### config.mk
export PLATFORM = asap7
export DESIGN_NAME = tm1638_key_reader
export DESIGN_NICKNAME = d
export VERILOG_FILES = /design/src/rtl/tm1638_pkg.sv /design/src/rtl/tm1638_tick_gen.sv /design/src/rtl/tm1638_key_reader.sv
export SDC_FILE = /design/constraint.sdc
export NUM_CORES = 1
export LEC_CHECK = 0
export ABC_AREA = 1
export BUFFER_PORTS_ARGS = -buffer_cell BUFx2_ASAP7_75t_R
export CAP_MARGIN = 30
export CORE_MARGIN = 1.5
export CORE_UTILIZATION = 55
export CORNER = WC
export DETAILED_ROUTE_END_ITERATION = 10
export PLACE_DENSITY = 0.76
export SYNTH_ARGS = -nofsm -noshare
export SYNTH_HDL_FRONTEND = slang
export SYNTH_SLANG_ARGS = --single-unit
### constraint.sdc
# times in ps, capacitances in fF
create_clock -name clk -period 655 [get_ports clk]
set_input_delay 131 -clock clk [delete_from_list [all_inputs] [get_ports clk]]
set_output_delay 131 -clock clk [all_outputs]
set_load 1 [all_outputs]
### src/rtl/tm1638_pkg.sv
// Shared TM1638 command bytes, FSM state encoding and key-map helper.
// Used by both the key reader and the display writer.
package tm1638_pkg;

    localparam logic [7:0] CMD_WRITE_AUTO = 8'h40;
    localparam logic [7:0] CMD_READ_KEYS  = 8'h42;
    localparam logic [7:0] CMD_ADDR0      = 8'hC0;
    localparam logic [7:0] CMD_DISP_ON    = 8'h8F;

    typedef enum logic [2:0] {
        ST_IDLE,
        ST_CMD,
        ST_WAIT,
        ST_READ,
        ST_DONE
    } state_t;

    // Each scan byte carries two keys: bit0 -> keys[i], bit4 -> keys[i+4].
    function automatic logic [7:0] decode_keys(input logic [31:0] s);
        logic [7:0] k;
        k = '0;
        for (int i = 0; i < 4; i++) begin
            k[i]     = s[8*i];
            k[i + 4] = s[8*i + 4];
        end
        return k;
    endfunction

endpackage

### src/rtl/tm1638_tick_gen.sv
// Bit-tick generator: one-clk tick every CLK_DIV clks while enabled; clr restarts the count.
// No flow control; tick is combinational from the counter.
module tm1638_tick_gen #(
    parameter int CLK_DIV = 500
) (
    input  logic clk,
    input  logic rst_n,
    input  logic clr,
    input  logic en,
    output logic tick
);

    localparam logic [11:0] LAST = 12'(CLK_DIV - 1);

    logic [11:0] cnt;

    always_ff @(posedge clk) begin
        if (!rst_n) begin
            cnt <= '0;
        end else if (clr) begin
            cnt <= '0;
        end else if (en) begin
            cnt <= (cnt == LAST) ? 12'd0 : cnt + 12'd1;
        end
    end

    assign tick = en && !clr && (cnt == LAST);

endmodule

### src/rtl/tm1638_key_reader.sv
// TM1638 key scan: sends 0x42, reads four bytes, publishes raw bytes and 8 decoded keys.
// Scan takes 16+WAIT_TICKS+64 ticks; start while busy (including the done cycle) is dropped.
module tm1638_key_reader
    import tm1638_pkg::*;
#(
    parameter int CLK_DIV    = 500,
    parameter int WAIT_TICKS = 2
) (
    input  logic        clk,
    input  logic        rst_n,
    input  logic        start,
    output logic        busy,
    output logic        done,
    output logic [7:0]  keys,
    output logic [31:0] raw,
    output logic        stb,
    output logic        tm_clk,
    output logic        dio_out,
    output logic        dio_oe,
    input  logic        dio_in
);

    localparam logic [7:0] WAIT_LAST = 8'(WAIT_TICKS - 1);

    state_t      state;
    logic [1:0]  dio_sync;
    logic [4:0]  bit_idx;
    logic        phase;
    logic [7:0]  wait_cnt;
    logic [31:0] shift;
    logic [31:0] shift_final;
    logic        accept;
    logic        tick;

    assign accept      = (state == ST_IDLE) && start;
    assign shift_final = {dio_sync[1], shift[30:0]};

    tm1638_tick_gen #(
        .CLK_DIV (CLK_DIV)
    ) u_tick (
        .clk   (clk),
        .rst_n (rst_n),
        .clr   (accept),
        .en    (busy),
        .tick  (tick)
    );

    always_ff @(posedge clk) begin
        if (!rst_n) begin
            state    <= ST_IDLE;
            dio_sync <= '0;
            bit_idx  <= '0;
            phase    <= 1'b0;
            wait_cnt <= '0;
            shift    <= '0;
            busy     <= 1'b0;
            done     <= 1'b0;
            keys     <= '0;
            raw      <= '0;
            stb      <= 1'b1;
            tm_clk   <= 1'b1;
            dio_out  <= 1'b0;
            dio_oe   <= 1'b0;
        end else begin
            dio_sync <= {dio_sync[0], dio_in};
            done     <= 1'b0;
            case (state)
                ST_IDLE: begin
                    if (start) begin
                        state   <= ST_CMD;
                        busy    <= 1'b1;
                        stb     <= 1'b0;
                        dio_oe  <= 1'b1;
                        bit_idx <= '0;
                        phase   <= 1'b0;
                    end
                end
                ST_CMD: begin
                    if (tick) begin
                        if (!phase) begin
                            tm_clk  <= 1'b0;
                            dio_out <= CMD_READ_KEYS[bit_idx[2:0]];
                            phase   <= 1'b1;
                        end else begin
                            tm_clk <= 1'b1;
                            phase  <= 1'b0;
                            if (bit_idx == 5'd7) begin
                                state    <= ST_WAIT;
                                dio_oe   <= 1'b0;
                                dio_out  <= 1'b0;
                                bit_idx  <= '0;
                                wait_cnt <= '0;
                            end else begin
                                bit_idx <= bit_idx + 5'd1;
                            end
                        end
                    end
                end
                ST_WAIT: begin
                    if (tick) begin
                        if (wait_cnt == WAIT_LAST) begin
                            state <= ST_READ;
                        end else begin
                            wait_cnt <= wait_cnt + 8'd1;
                        end
                    end
                end
                ST_READ: begin
                    if (tick) begin
                        if (!phase) begin
                            tm_clk <= 1'b0;
                            phase  <= 1'b1;
                        end else begin
                            tm_clk         <= 1'b1;
                            phase          <= 1'b0;
                            shift[bit_idx] <= dio_sync[1];
                            // Results are registered on entry so they are valid during the done cycle.
                            if (bit_idx == 5'd31) begin
                                state <= ST_DONE;
                                stb   <= 1'b1;
                                done  <= 1'b1;
                                raw   <= shift_final;
                                keys  <= decode_keys(shift_final);
                            end else begin
                                bit_idx <= bit_idx + 5'd1;
                            end
                        end
                    end
                end
                ST_DONE: begin
                    state <= ST_IDLE;
                    busy  <= 1'b0;
                end
                default: begin
                    state <= ST_IDLE;
                    busy  <= 1'b0;
                end
            endcase
        end
    end

endmodule

### Yosys cells after proc, flatten, opt, wreduce, memory -nomap -nowiden

Memories as Yosys holds them, arrays and structs flattened. A register that Yosys moved wholly into a read port is not among the register bits.
Cells that the tools add are included.

| storage, ports and cells | value |
|---|---|
| register bits after elaboration | 109 |
| bits in read-only memories | 8 |
| input bits | 4 |
| output and inout port bits | 46 |
| logic and storage cells | 118 |
| memories kept | 1 |

Memory list:

| memory | words | bits a word | rd ports | clocked after memory_dff | write ports | RTL line | source |
|---|---|---|---|---|---|---|---|
| (no name shown) | 8 | 1 | 1 | 1 | 0 | tm1638_key_reader.sv:82 | `dio_out <= CMD_READ_KEYS[bit_idx[2:0]];` |

| cells by class | value |
|---|---|
| $add $sub $neg | 3 |
| order comparisons | 3 |
| equal/unequal tests | 20 |
| mux-type cells | 48 |
| bitwise operators | 2 |
| reduce and logical (&&, ||, !) cells | 26 |

Operator list:

| cell | number |
|---|---|
| 8-bit 2-to-1 mux | 5 |
| 5-bit 2-to-1 mux | 7 |
| 3-bit 2-to-1 mux | 11 |
| 32-bit bitwise mux | 1 |
| 2-bit != test (second input constant) | 11 |
| 8-bit one-hot mux with 2 select lines | 1 |
| 1-bit 2-to-1 mux | 15 |
| 5-bit one-hot mux with 3 select lines | 1 |
| 12-bit by 1-bit adder with 12-bit output (second input constant) | 1 |
| 12-bit by 9-bit == test with 1-bit output (second input constant) | 1 |
| 12-bit 2-to-1 mux | 1 |
| 3-bit one-hot mux with 4 select lines | 1 |
| 5-bit AND reduction | 2 |
| 3-bit AND reduction | 3 |
| 9-bit AND reduction | 1 |
| 8-bit by 1-bit adder with 8-bit output (second input constant) | 1 |
| 8-bit by 1-bit == test with 1-bit output (second input constant) | 1 |
| 1-bit one-hot mux with 2 select lines | 4 |
| 4-bit AND reduction | 2 |
| 2-bit nonzero test | 4 |
| 7-bit AND reduction | 1 |
| 3-bit by 2-bit == test with 1-bit output (second input constant) | 2 |
| 5-bit by 6-bit less-than comparator with 1-bit output (second input constant) | 1 |
| 6-bit AND reduction | 1 |
| 16 further kinds | 23 |

### Depth between registers and ports, before layout

Gate-level depths: netlist of run 1.

| logic depth | value |
|---|---|
| word-level depth | 9 |
| depth in mapped cells | 11 |
| gate-level depth less buffers | 11 |

### Modules after synthesis

A second synthesis of run 1 with hierarchy kept.

| second synthesis, totals | value |
|---|---|
| cells, all modules | 611 |
| area, all modules | 76.880 um2 |

Modules (own cells, without submodules):

| module | instances | cells each | area an instance (um2) | seq. area each (um2) |
|---|---|---|---|---|
| tm1638_key_reader | 1 | 527 | 66.208 | 25.952 |
| tm1638_tick_gen | 1 | 84 | 10.673 | 3.499 |

### Least setup slack after synthesis of run 1

OpenSTA, ideal clock, no wires.

| timing | value |
|---|---|
| path kind | input port to flip-flop |
| start point | input start |
| end point | register keys[0] |
| setup time | 28.3 ps |
| arrival | 454.4 ps |
| required time | 626.7 ps |
| path slack | 172.2 ps |
| stages | 7 |
| buffers on the path | 1 |
| cell sequence | AND4x2 NOR3x2 NAND3x2 NOR2x2 BUFx12f NOR2x1 OA21x2 |

| between the ends | value |
|---|---|
| cells in the longest elaborated chain, start to end | 5 |

RTL lines:

| what | RTL line | source |
|---|---|---|
| from (decl) | tm1638_key_reader.sv:11 | `input logic start,` |
| 1-bit logical AND | tm1638_key_reader.sv:35 | `assign accept = (state == ST_IDLE) && start;` |
| 1-bit logical NOT | tm1638_tick_gen.sv:27 | `assign tick = en && !clr && (cnt == LAST);` |
| 1-bit logical AND (2 in a row) | tm1638_tick_gen.sv:27 |  |
| 4-bit AND reduction (no line) | - |  |
| to (signal assigned) | tm1638_key_reader.sv:123 | `keys <= decode_keys(shift_final);` |
| to (decl) | tm1638_key_reader.sv:14 | `output logic [7:0] keys,` |

Every way passes these cells.
A chain may end at the register's enable or synchronous reset.

### Worst setup path after layout of run 1

| timing | value |
|---|---|
| start point | register busy |
| end point | register shift[0] |

| between the ends | value |
|---|---|
| cells in the longest elaborated chain, start to end | 3 |

RTL lines:

| what | RTL line | source |
|---|---|---|
| from (decl) | tm1638_key_reader.sv:12 | `output logic busy,` |
| from (signal assigned) | tm1638_key_reader.sv:56 | `busy <= 1'b0;` |
| from (signal assigned) | tm1638_key_reader.sv:71 | `busy <= 1'b1;` |
| from (signal assigned) | tm1638_key_reader.sv:132 | `busy <= 1'b0;` |
| 1-bit logical AND (2 in a row) | tm1638_tick_gen.sv:27 |  |
| 3-bit AND reduction (no line) | - |  |
| to (signal, indexed assignment) | tm1638_key_reader.sv:116 | `shift[bit_idx] <= dio_sync[1];` |
| to (decl) | tm1638_key_reader.sv:30 | `logic [31:0] shift;` |

Every way passes these cells.

==> metrics.csv, run 1 <==
metric;value;unit
io pins;50;
worst reg2reg path startpoint;busy;
mapped cell area;83.7;sq um
Remaining DRCs;0;
CP Cell Sequence;NOR3x2, INVx1, NOR2x1, NAND3x2, NOR3x2, BUFx6f, NAND3x1, OAI21x1, AOI21x1;
Total Routing Usage GR;7.70;%
Synth cell types;30;
DIE HEIGHT;15.3;um
Skew-Pair Late Insertion Delay;96;ps
PD cells;3660;nW/um^2
pin count of the biggest net entering global routing;38;
# hold bufs at CTS;0;
Worst Setup End Kind;flop;
sequential share of the synthesized area;35.2;%
Die Area;235;sq um
cts bufs inserted;9;
RSZ-0062 raised after global routing;no;
Comb pwr share;26.8;%
cell family with most CP delay;simple AND/OR/NAND/NOR gates;
Synthesized Nets;677;
Critical Path AT;615;ps
WS Path Type;reg2reg;
CTS tree;built;
final WL;1.42;mm
share of the synthesized area in the top cell type;35.2;%
slowest cell delay on critical path;129;ps
critical path's slowest cell;DFFHQNx1;
Core Rows;45;
GRT overflow;0;
post-cts sizing count;0;
largest family of logic cells by synthesized area;simple AND/OR/NAND/NOR gates;
Tcrit/Tclk final;82.8;%
clock skew;6.36;ps
fin crit period;542;ps
width of the die;15.3;um
area grow syn2layout;6.93;%
clk root buf;BUFx4;
final setup vio count;0;
relative slew slack;33.2;%
post-route ant nets;0;
Critical Path Fanout Max;32;
drt pass-1 iters;2;
Avg Cell Area, Syn;0.124;sq um
CP Data Required Time;727;ps
vias in the first global route;5154;
mean routed wirelength per cell;1.77;um
Worst Reg-to-Reg Cells;9;
sequential power share;47.9;%
global-route wire length before repair;2.36;mm
Power Internal;0.211;mW
compound-cell area share of the yosys netlist;21.1;%
area fraction in and, or, nand and nor cells after synthesis;33.0;%
Leakage;1110;nW
cell count after synthesis;673;
status;completed;
Routability Congestion;0.548;
Antenna diodes;0;
RR Endpoint;shift[0];
initial core utilization;55.9;%
number of synthesized register bits;101;
Tot Pwr;0.327;mW
most common flop cell mapped by yosys;DFFHQNx1;
most used cell along the critical path;NOR3x2;
CTS sink cnt;101;
Initial DRC Count;90;
max-slew violation count;0;
vias per std cell;6.59;
commonest non-fill, non-tap cell in the layout;INVx1;
fin nets;714;
Placeable Area;150;sq um
hold_sp;dio_in;
CP Launch Type;flop;
post-synthesis xor/xnor area fraction;0.383;%
Warnings, synthesis;1;
adder-cell share of the synthesized area;0;%
Max clock buf depth;2;
Buffers on Ports;49;
final hold vios;0;
share of layout cells above drive strength 1;20.4;%
CP bufs+invs;2;
DPL Wire Length;1.07;mm
HP Class;in2reg;
register clock-pin slew on the reported worst setup and hold paths;42;ps
fraction of power spent switching nets;35.2;%
post-CTS setup buffer count;0;
fmax;1840;MHz
flop-to-flop setup slack;113;ps
Peak VDD IR;1.52;mV
most frequent cells in the layout;INVx1, DFFHQNx1, NOR2x1, BUFx2, AND3x1;
H-tree depth;3;
worst slew pin tran;214;ps
Hold Path Stages;2;
routed via count;5307;
setup_tns;0;ps
fraction of registers with async set/reset;0;%
Clk pwr share;25.3;%
switching pwr;0.115;mW
hold worst-path end;dio_sync[0];
Synth area leaders;DFFHQNx1, NAND3x1, AOI21x1, OAI21x1, NOR2x1;
Max Cap Viol;0;
Synth area leader;DFFHQNx1;
## metal layers
metal | routed length (um) | global-route usage (%) | vias up
M4 | 92 | 1.99 | 33
M1 | - | - | 2226
M6 | 0 | 0 | 0
M2 | 563 | 16.3 | 2876
M5 | 34 | 2.23 | 0
M3 | 732 | 16.6 | 172
M7 | 0 | 0 | -
## synthesized netlist by cell type (4+ instances only)
cell type and number:
INVx1 116, OA21x2 36, BUFx2 28, DFFHQNx1 101, NAND3x1 42, NOR2x2 4
NOR2x1 66, AOI21x1 55, NAND2x1 48, NOR3x1 9, AO21x1 17, AND3x1 58
AND2x2 13, OAI21x1 51
## cells by family after synthesis
| logic type | Yosys count |
|---|---|
| AO/OA/AOI/OAI | 160 |
| XOR/XNOR | 2 |
| buffers and inverters | 154 |
| flip-flops | 101 |
| AND/OR/NAND/NOR | 256 |
## worst register-to-register path, delay by kind of cell (launching register included)
kind	cells	stage delay, ps
AO/OA/AOI/OAI	2	50
buffers and inverters	2	100
flip-flops	1	129
AND/OR/NAND/NOR	5	240
## metrics by stage
step                      utilization, %  setup slack, ps  std cells  hold WS (ps)  area, sq um
after global routing                59.8             78.5        805          52.3         89.5
after floorplan                        -              172        673          71.7         83.7
after detailed placement            58.6              121        789          73.4         87.7
after global placement              58.6              125        789          72.0         87.7
final                               59.8              113        805          60.5         89.5
after CTS                           59.8              113        805          56.9         89.5
## power groups by stage
stage / clock network, mW / logic [mW] / registers (mW)
floorplan: 0 / 0.0798 / 0.161
global placement: 0 / 0.0871 / 0.163
detailed placement: 0 / 0.0878 / 0.163
CTS: 0.0845 / 0.0882 / 0.157
global route: 0.0884 / 0.0924 / 0.157
finish: 0.0828 / 0.0878 / 0.157
## worst max path at each step
stage | start | end | slack, ps | cells after the start
2_1_floorplan | start | keys[0] | 172 | 7
3_3_place_gp | busy | shift[9] | 125 | 9
3_5_place_dp | busy | shift[10] | 121 | 9
4_1_cts | busy | shift[10] | 113 | 9
5_1_grt | busy | shift[24] | 79 | 9
6_report | busy | shift[0] | 113 | 9
## area by class of cell
| class | instances | area, sq um |
|---|---|---|
| fill | 789 | 60.1 |
| multi-input combinational | 418 | 45.7 |
| sequential | 101 | 29.5 |
| inverter | 117 | 5.19 |
| timing repair buffer | 63 | 4.75 |
| tap | 90 | 2.62 |
| clock buffer | 15 | 1.71 |
| clock inverter | 1 | 0.117 |
## state kept, by name, summed over array words and instances, names as in the netlist, named ones only
name and cells:
dio_oe 1, shift 31, phase 1, dio_sync 2
raw 25, state 3, keys 7, u_tick.cnt 12
stb 1, done 1, bit_idx 5, tm_clk 1
busy 1, wait_cnt 8, dio_out 1
Note: power is estimated with default switching activity, not from simulation.
==> run 2, diff against run 1 <==
--- a/config.mk
+++ b/config.mk
@@ -5,7 +5,7 @@
 export SDC_FILE = /design/constraint.sdc
 export NUM_CORES = 1
 export LEC_CHECK = 0
-export ABC_AREA = 1
+export ABC_AREA = 0
 export BUFFER_PORTS_ARGS = -buffer_cell BUFx2_ASAP7_75t_R
 export CAP_MARGIN = 30
 export CORE_MARGIN = 1.5
==> constraint.sdc (replaced) <==
# times in ps, capacitances in fF
create_clock -name clk -period 570 [get_ports clk]
set_input_delay 114 -clock clk [delete_from_list [all_inputs] [get_ports clk]]
set_output_delay 114 -clock clk [all_outputs]
set_load 1 [all_outputs]
==> metrics.csv, run 2 <==
metric;value;unit;change
status;completed;;unchanged
sequential share of the synthesized area;38.1;%;was 35.2%
Total Routing Usage GR;6.66;%;was 7.70%
count leader, synth;DFFHQNx1;;was INVx1
routed via count;4864;;was 5307
post-CTS setup buffer count;0;;unchanged
Max Cap Viol;0;;unchanged
cell count after synthesis;642;;was 673
io pins;50;;unchanged
clk root buf;BUFx4;;unchanged
hold_sp;dio_in;;unchanged
post-layout util;56.3;%;was 59.8%
synth cell count leaders;DFFHQNx1, INVx1, NAND2x1;;was INVx1, DFFHQNx1, NOR2x1
Synth area leaders;DFFHQNx1, OA211x2, NAND2x1, BUFx2, AND3x1;;was DFFHQNx1, NAND3x1, AOI21x1, OAI21x1, NOR2x1
fin crit period;527;ps;was 542 ps
Worst Setup End Kind;flop;;unchanged
final hold vios;0;;unchanged
fraction of registers with async set/reset;0;%;unchanged
Remaining DRCs;0;;unchanged
width of the die;14.9;um;was 15.3 um
share of layout cells above drive strength 1;30.6;%;was 20.4%
critical path startpoint;u_tick.cnt[7];;was busy
cts bufs inserted;9;;unchanged
mean routed wirelength per cell;1.74;um;was 1.77 um
Core Rows;43;;was 45
DIE HEIGHT;14.9;um;was 15.3 um
final WL;1.21;mm;was 1.42 mm
fmax;1900;MHz;was 1840 MHz
Placeable Area;137;sq um;was 150 sq um
Max clock buf depth;2;;unchanged
Most flops, register;shift;;unchanged
vias in the first global route;4491;;was 5154
Antenna diodes;0;;unchanged
number of synthesized register bits;101;;unchanged
post-route ant nets;0;;unchanged
worst reg2reg path startpoint;u_tick.cnt[7];;was busy
CTS sink cnt;101;;unchanged
area grow syn2layout;-0.113;%;was 6.93%
HP Class;in2reg;;unchanged
Top Registers;shift (31), raw (25), u_tick.cnt (12);;unchanged
register clock-pin slew on the reported worst setup and hold paths;44;ps;was 42 ps
pin count of the biggest net entering global routing;56;;was 38
CP Launch Type;flop;;unchanged
PD cells;4490;nW/um^2;was 3660 nW/um^2
worst slew pin tran;265;ps;was 214 ps
Die Area;221;sq um;was 235 sq um
Critical Path Fanout Max;51;;was 32
WS Path Type;reg2reg;;unchanged
post-cts sizing count;0;;unchanged
clock skew;7.87;ps;was 6.36 ps
vias per std cell;6.98;;was 6.59
initial core utilization;56.3;%;was 55.9%
Tcrit/Tclk final;92.4;%;was 82.8%
Warnings, synthesis;1;;unchanged
setup_tns;0;ps;unchanged
GRT overflow;0;;unchanged
relative slew slack;17.0;%;was 33.2%
Leakage;1040;nW;was 1110 nW
Skew-Pair Late Insertion Delay;98;ps;was 96 ps
most common flop cell mapped by yosys;DFFHQNx1;;unchanged
# hold bufs at CTS;0;;unchanged
max reg flops;31;;unchanged
CP Data Required Time;649;ps;was 727 ps
Synth cell types;32;;was 30
Critical Path AT;605;ps;was 615 ps
mapped cell area;77.3;sq um;was 83.7 sq um
max-slew violation count;0;;unchanged
Buffers on Ports;49;;unchanged
commonest non-fill, non-tap cell in the layout;DFFHQNx1;;was INVx1
drt pass-1 iters;3;;was 2
Initial DRC Count;161;;was 90
global-route wire length before repair;2.02;mm;was 2.36 mm
share of the synthesized area in the top cell type;38.1;%;was 35.2%
final setup vio count;0;;unchanged
Peak VDD IR;2.11;mV;was 1.52 mV
DPL Wire Length;872;um;was 1.07 mm
RSZ-0062 raised after global routing;no;;unchanged
Synthesized Nets;646;;was 677
Synth area leader;DFFHQNx1;;unchanged
most frequent cells in the layout;DFFHQNx1, INVx1, NAND2x1, OA211x2, BUFx2;;was INVx1, DFFHQNx1, NOR2x1, BUFx2, AND3x1
fin nets;610;;was 714
H-tree depth;3;;unchanged
CTS tree;built;;unchanged
Avg Cell Area, Syn;0.120;sq um;was 0.124 sq um
Routability Congestion;0.553;;was 0.548
-- run 2: critical path, stage by stage, from the launching register on --
cell	delay, ps
DFFHQNx1	108
OR4x1	72
OR3x1	62
OR4x1	71
OR2x2	45
BUFx6f	53
OA211x2	81
INVx2	13
-- run 2: kinds of logic (layout without fill, tap and decap cells) --
| family | after synthesis | in the layout | share of synthesized area, % |
|---|---|---|---|
| buf+inv | 203 | 172 | 17.6 |
| flops | 101 | 101 | 38.1 |
| xor+xnor | 5 | 5 | 1.04 |
| compound gates | 121 | 121 | 17.2 |
| simple gates | 212 | 212 | 26.2 |
-- run 2: path summary, 6_finish.rpt --
check / cells after the start / to / slack (ps)
min: 2 / dio_sync[0] / 41
min reg2reg: 2 / dio_sync[1] / 86
max reg2reg: 7 / stb / 43
max: 7 / stb / 43
-- run 2: layout make-up --
| type | count | area [sq um] |
|---|---|---|
| Clock buffer | 14 | 1.87 |
| Sequential cell | 101 | 29.5 |
| Tap cell | 86 | 2.51 |
| Fill cell | 713 | 60.0 |
| Clock inverter | 2 | 0.423 |
| Timing Repair Buffer | 61 | 4.53 |
| Inverter | 95 | 4.17 |
| Multi-Input combinational cell | 338 | 34.3 |
-- run 2: routing by layer --
metal  wire (um)  up-vias  share of wire (%)  track usage, %
M3           586      212                 48            13.0
M7             0        -                  0               0
M4            94       33                7.8            2.65
M6             0        0                  0               0
M1             -     2002                  -               -
M5            26        0                2.1            1.58
M2           502     2617                 41            15.1
-- run 2: metrics by stage --
| stage | hold WS, ps | std cells | instance area, sq um | power, mW | worst slack, ps |
|---|---|---|---|---|---|
| floorplan | 90.1 | 642 | 77.3 | 0.244 | 67.7 |
| global placement | 93.1 | 681 | 75.0 | 0.248 | 52.0 |
| detailed placement | 93.5 | 681 | 75.0 | 0.249 | 47.9 |
| CTS | 38.2 | 697 | 77.3 | 0.348 | 41.9 |
| global route | 32.5 | 697 | 77.3 | 0.356 | 32.3 |
| finish | 40.9 | 697 | 77.3 | 0.347 | 43.2 |
-- run 2: report_power, final --
| part | leakage [nW] | total [mW] | switching, mW | internal, mW |
|---|---|---|---|---|
| combinational | 747 | 0.0680 | 0.0383 | 0.0289 |
| clock | 37.4 | 0.105 | 0.0544 | 0.0501 |
| sequential | 256 | 0.174 | 0.00397 | 0.170 |
==> run 3, diff against run 2 <==
==> constraint.sdc (replaced) <==
# times in ps, capacitances in fF
create_clock -name clk -period 570 [get_ports clk]
set_input_delay 28.5 -clock clk [delete_from_list [all_inputs] [get_ports clk]]
set_output_delay 28.5 -clock clk [all_outputs]
set_load 5 [all_outputs]
==> metrics.csv, run 3 (same netlist as run 2, synthesis figures left out) <==
metric;value;unit;change
global-route wire length before repair;2.06;mm;was 2.02 mm
routed via count;4836;;was 4864
slowest cell delay on critical path;102;ps;was 108 ps
share of layout cells above drive strength 1;30.9;%;was 30.6%
drt pass-1 iters;4;;was 3
critical path's slowest cell;DFFHQNx1;;unchanged
max-slew violation count;0;;unchanged
most frequent cells in the layout;DFFHQNx1, INVx1, NAND2x1, BUFx2, OA211x2;;was DFFHQNx1, INVx1, NAND2x1, OA211x2, BUFx2
Die Area;221;sq um;unchanged
area grow syn2layout;0.0187;%;was -0.113%
clk root buf;BUFx4;;unchanged
CTS sink cnt;101;;unchanged
Worst Setup End Kind;flop;;unchanged
CP Data Required Time;645;ps;was 649 ps
fin nets;613;;was 610
DIE HEIGHT;14.9;um;unchanged
hold_sp;dio_in;;unchanged
vias per std cell;6.91;;was 6.98
placed cell count;681;;unchanged
Core Rows;43;;unchanged
Placeable Area;137;sq um;unchanged
Most flops, register;shift;;unchanged
Initial DRC Count;184;;was 161
RSZ-0062 raised after global routing;no;;unchanged
mean routed wirelength per cell;1.77;um;was 1.74 um
CP Launch Type;flop;;unchanged
vias in the first global route;4601;;was 4491
GRT overflow;0;;unchanged
Top Registers;shift (31), raw (25), u_tick.cnt (12);;unchanged
CTS tree;built;;unchanged
Critical Path AT;603;ps;was 605 ps
cts bufs inserted;9;;unchanged
initial core utilization;56.3;%;unchanged
register clock-pin slew on the reported worst setup and hold paths;43;ps;was 44 ps
clock skew;7.81;ps;was 7.87 ps
Routability Congestion;0.554;;was 0.553
final hold vios;0;;unchanged
H-tree depth;3;;unchanged
crit path setup slack, layout;41.8;ps;was 43.2 ps
relative slew slack;14.5;%;was 17.0%
critical path startpoint;u_tick.cnt[5];;was u_tick.cnt[7]
Post-DP Area;75.0;sq um;unchanged
Fin Hold WS;7.44;ps;was 40.9 ps
PD cells;4560;nW/um^2;was 4490 nW/um^2
Remaining DRCs;0;;unchanged
io pins;50;;unchanged
fmax;1890;MHz;was 1900 MHz
setup_tns;0;ps;unchanged
final WL;1.24;mm;was 1.21 mm
most used cell along the critical path;OR4x1;;unchanged
Critical Path Fanout Max;51;;unchanged
post-route ant nets;0;;unchanged
final setup vio count;0;;unchanged
Tcrit/Tclk final;92.7;%;was 92.4%
Max Cap Viol;0;;unchanged
Total Routing Usage GR;6.81;%;was 6.66%
Finished Layout Cells;700;;was 697
worst slew pin tran;274;ps;was 265 ps
Antenna diodes;0;;unchanged
pin count of the biggest net entering global routing;78;;was 56
width of the die;14.9;um;unchanged
WS Path Type;reg2reg;;unchanged
Peak VDD IR;1.68;mV;was 2.11 mV
max reg flops;31;;unchanged
Skew-Pair Late Insertion Delay;98;ps;about the same
DPL Wire Length;887;um;was 872 um
HP Class;in2reg;;unchanged
status;completed;;unchanged
Buffers on Ports;49;;unchanged
design area;77.4;sq um;was 77.3 sq um
pre-CTS setup slack;43.1;ps;was 47.9 ps
fin crit period;528;ps;was 527 ps
Leakage;1050;nW;was 1040 nW
commonest non-fill, non-tap cell in the layout;DFFHQNx1;;unchanged
CP Cell Sequence;OR4x1, OR3x1, OR4x1, OR2x2, BUFx6f, NAND2x1, OA211x2;;was OR4x1, OR3x1, OR4x1, OR2x2, BUFx6f, OA211x2, INVx2
worst reg2reg path startpoint;u_tick.cnt[5];;was u_tick.cnt[7]
Max clock buf depth;2;;unchanged
[run 3: cell types whose count changed in the layout (fill, tap and decap cells not counted)]
cell / change
BUFx4f: -1
CKINVDCx5p33: -1
BUFx10: +1
BUFx2: +3
INVx6: +1
[run 3: per-stage QoR]
| step | total power [mW] | utilization [%] |
|---|---|---|
| final | 0.353 | 56.3 |
| after global routing | 0.362 | 56.3 |
| after CTS | 0.353 | 56.3 |
| after detailed placement | 0.251 | 54.6 |
| after global placement | 0.250 | 54.6 |
| after floorplan | 0.246 | - |
[run 3: what timing repair did]
action	in CTS	in global routing
hold buffers	2	1
setup buffers	0	0
endpoints found under the hold margin	1	1
resized for setup	0	0
[run 3: worst max-delay path: cells and delay by family (launching register included)]
kind,cells,cell delay [ps]
DFF,1,102
and+or+nand+nor,5,289
buffers and inverters,1,48
AOI/OAI and AO/OA,1,44
[run 3: final timing paths]
| path | depth (start not counted) | end | slack [ps] |
|---|---|---|---|
| min | 4 | dio_sync[0] | 7 |
| max reg2reg | 7 | raw[23] | 42 |
| min reg2reg | 2 | dio_sync[1] | 85 |
| max | 7 | raw[23] | 42 |
[run 3: report_power, final]
group	switching, mW	leakage [nW]	internal, mW
Clock	0.0546	40.0	0.0533
Combinational	0.0410	750	0.0295
Sequential	0.00331	256	0.170
[run 3: area by class of cell]
cell class / instances / area (sq um)
repair buffers: 64 / 4.75
inverters: 95 / 4.17
clock inverters: 2 / 0.219
clock buffers: 14 / 1.95
multi-input cells: 338 / 34.3
well taps: 86 / 2.51
fillers: 701 / 59.9
flip-flops and latches: 101 / 29.5
[run 3: routing by layer]
| metal | wire length [um] | part of all wire (%) | global-route usage [%] |
|---|---|---|---|
| M2 | 497 | 40 | 14.9 |
| M3 | 612 | 49 | 13.8 |
| M4 | 96 | 7.7 | 2.26 |
| M5 | 33 | 2.7 | 2.22 |
| M6 | 0 | 0 | 0 |
| M7 | 0 | 0 | 0 |
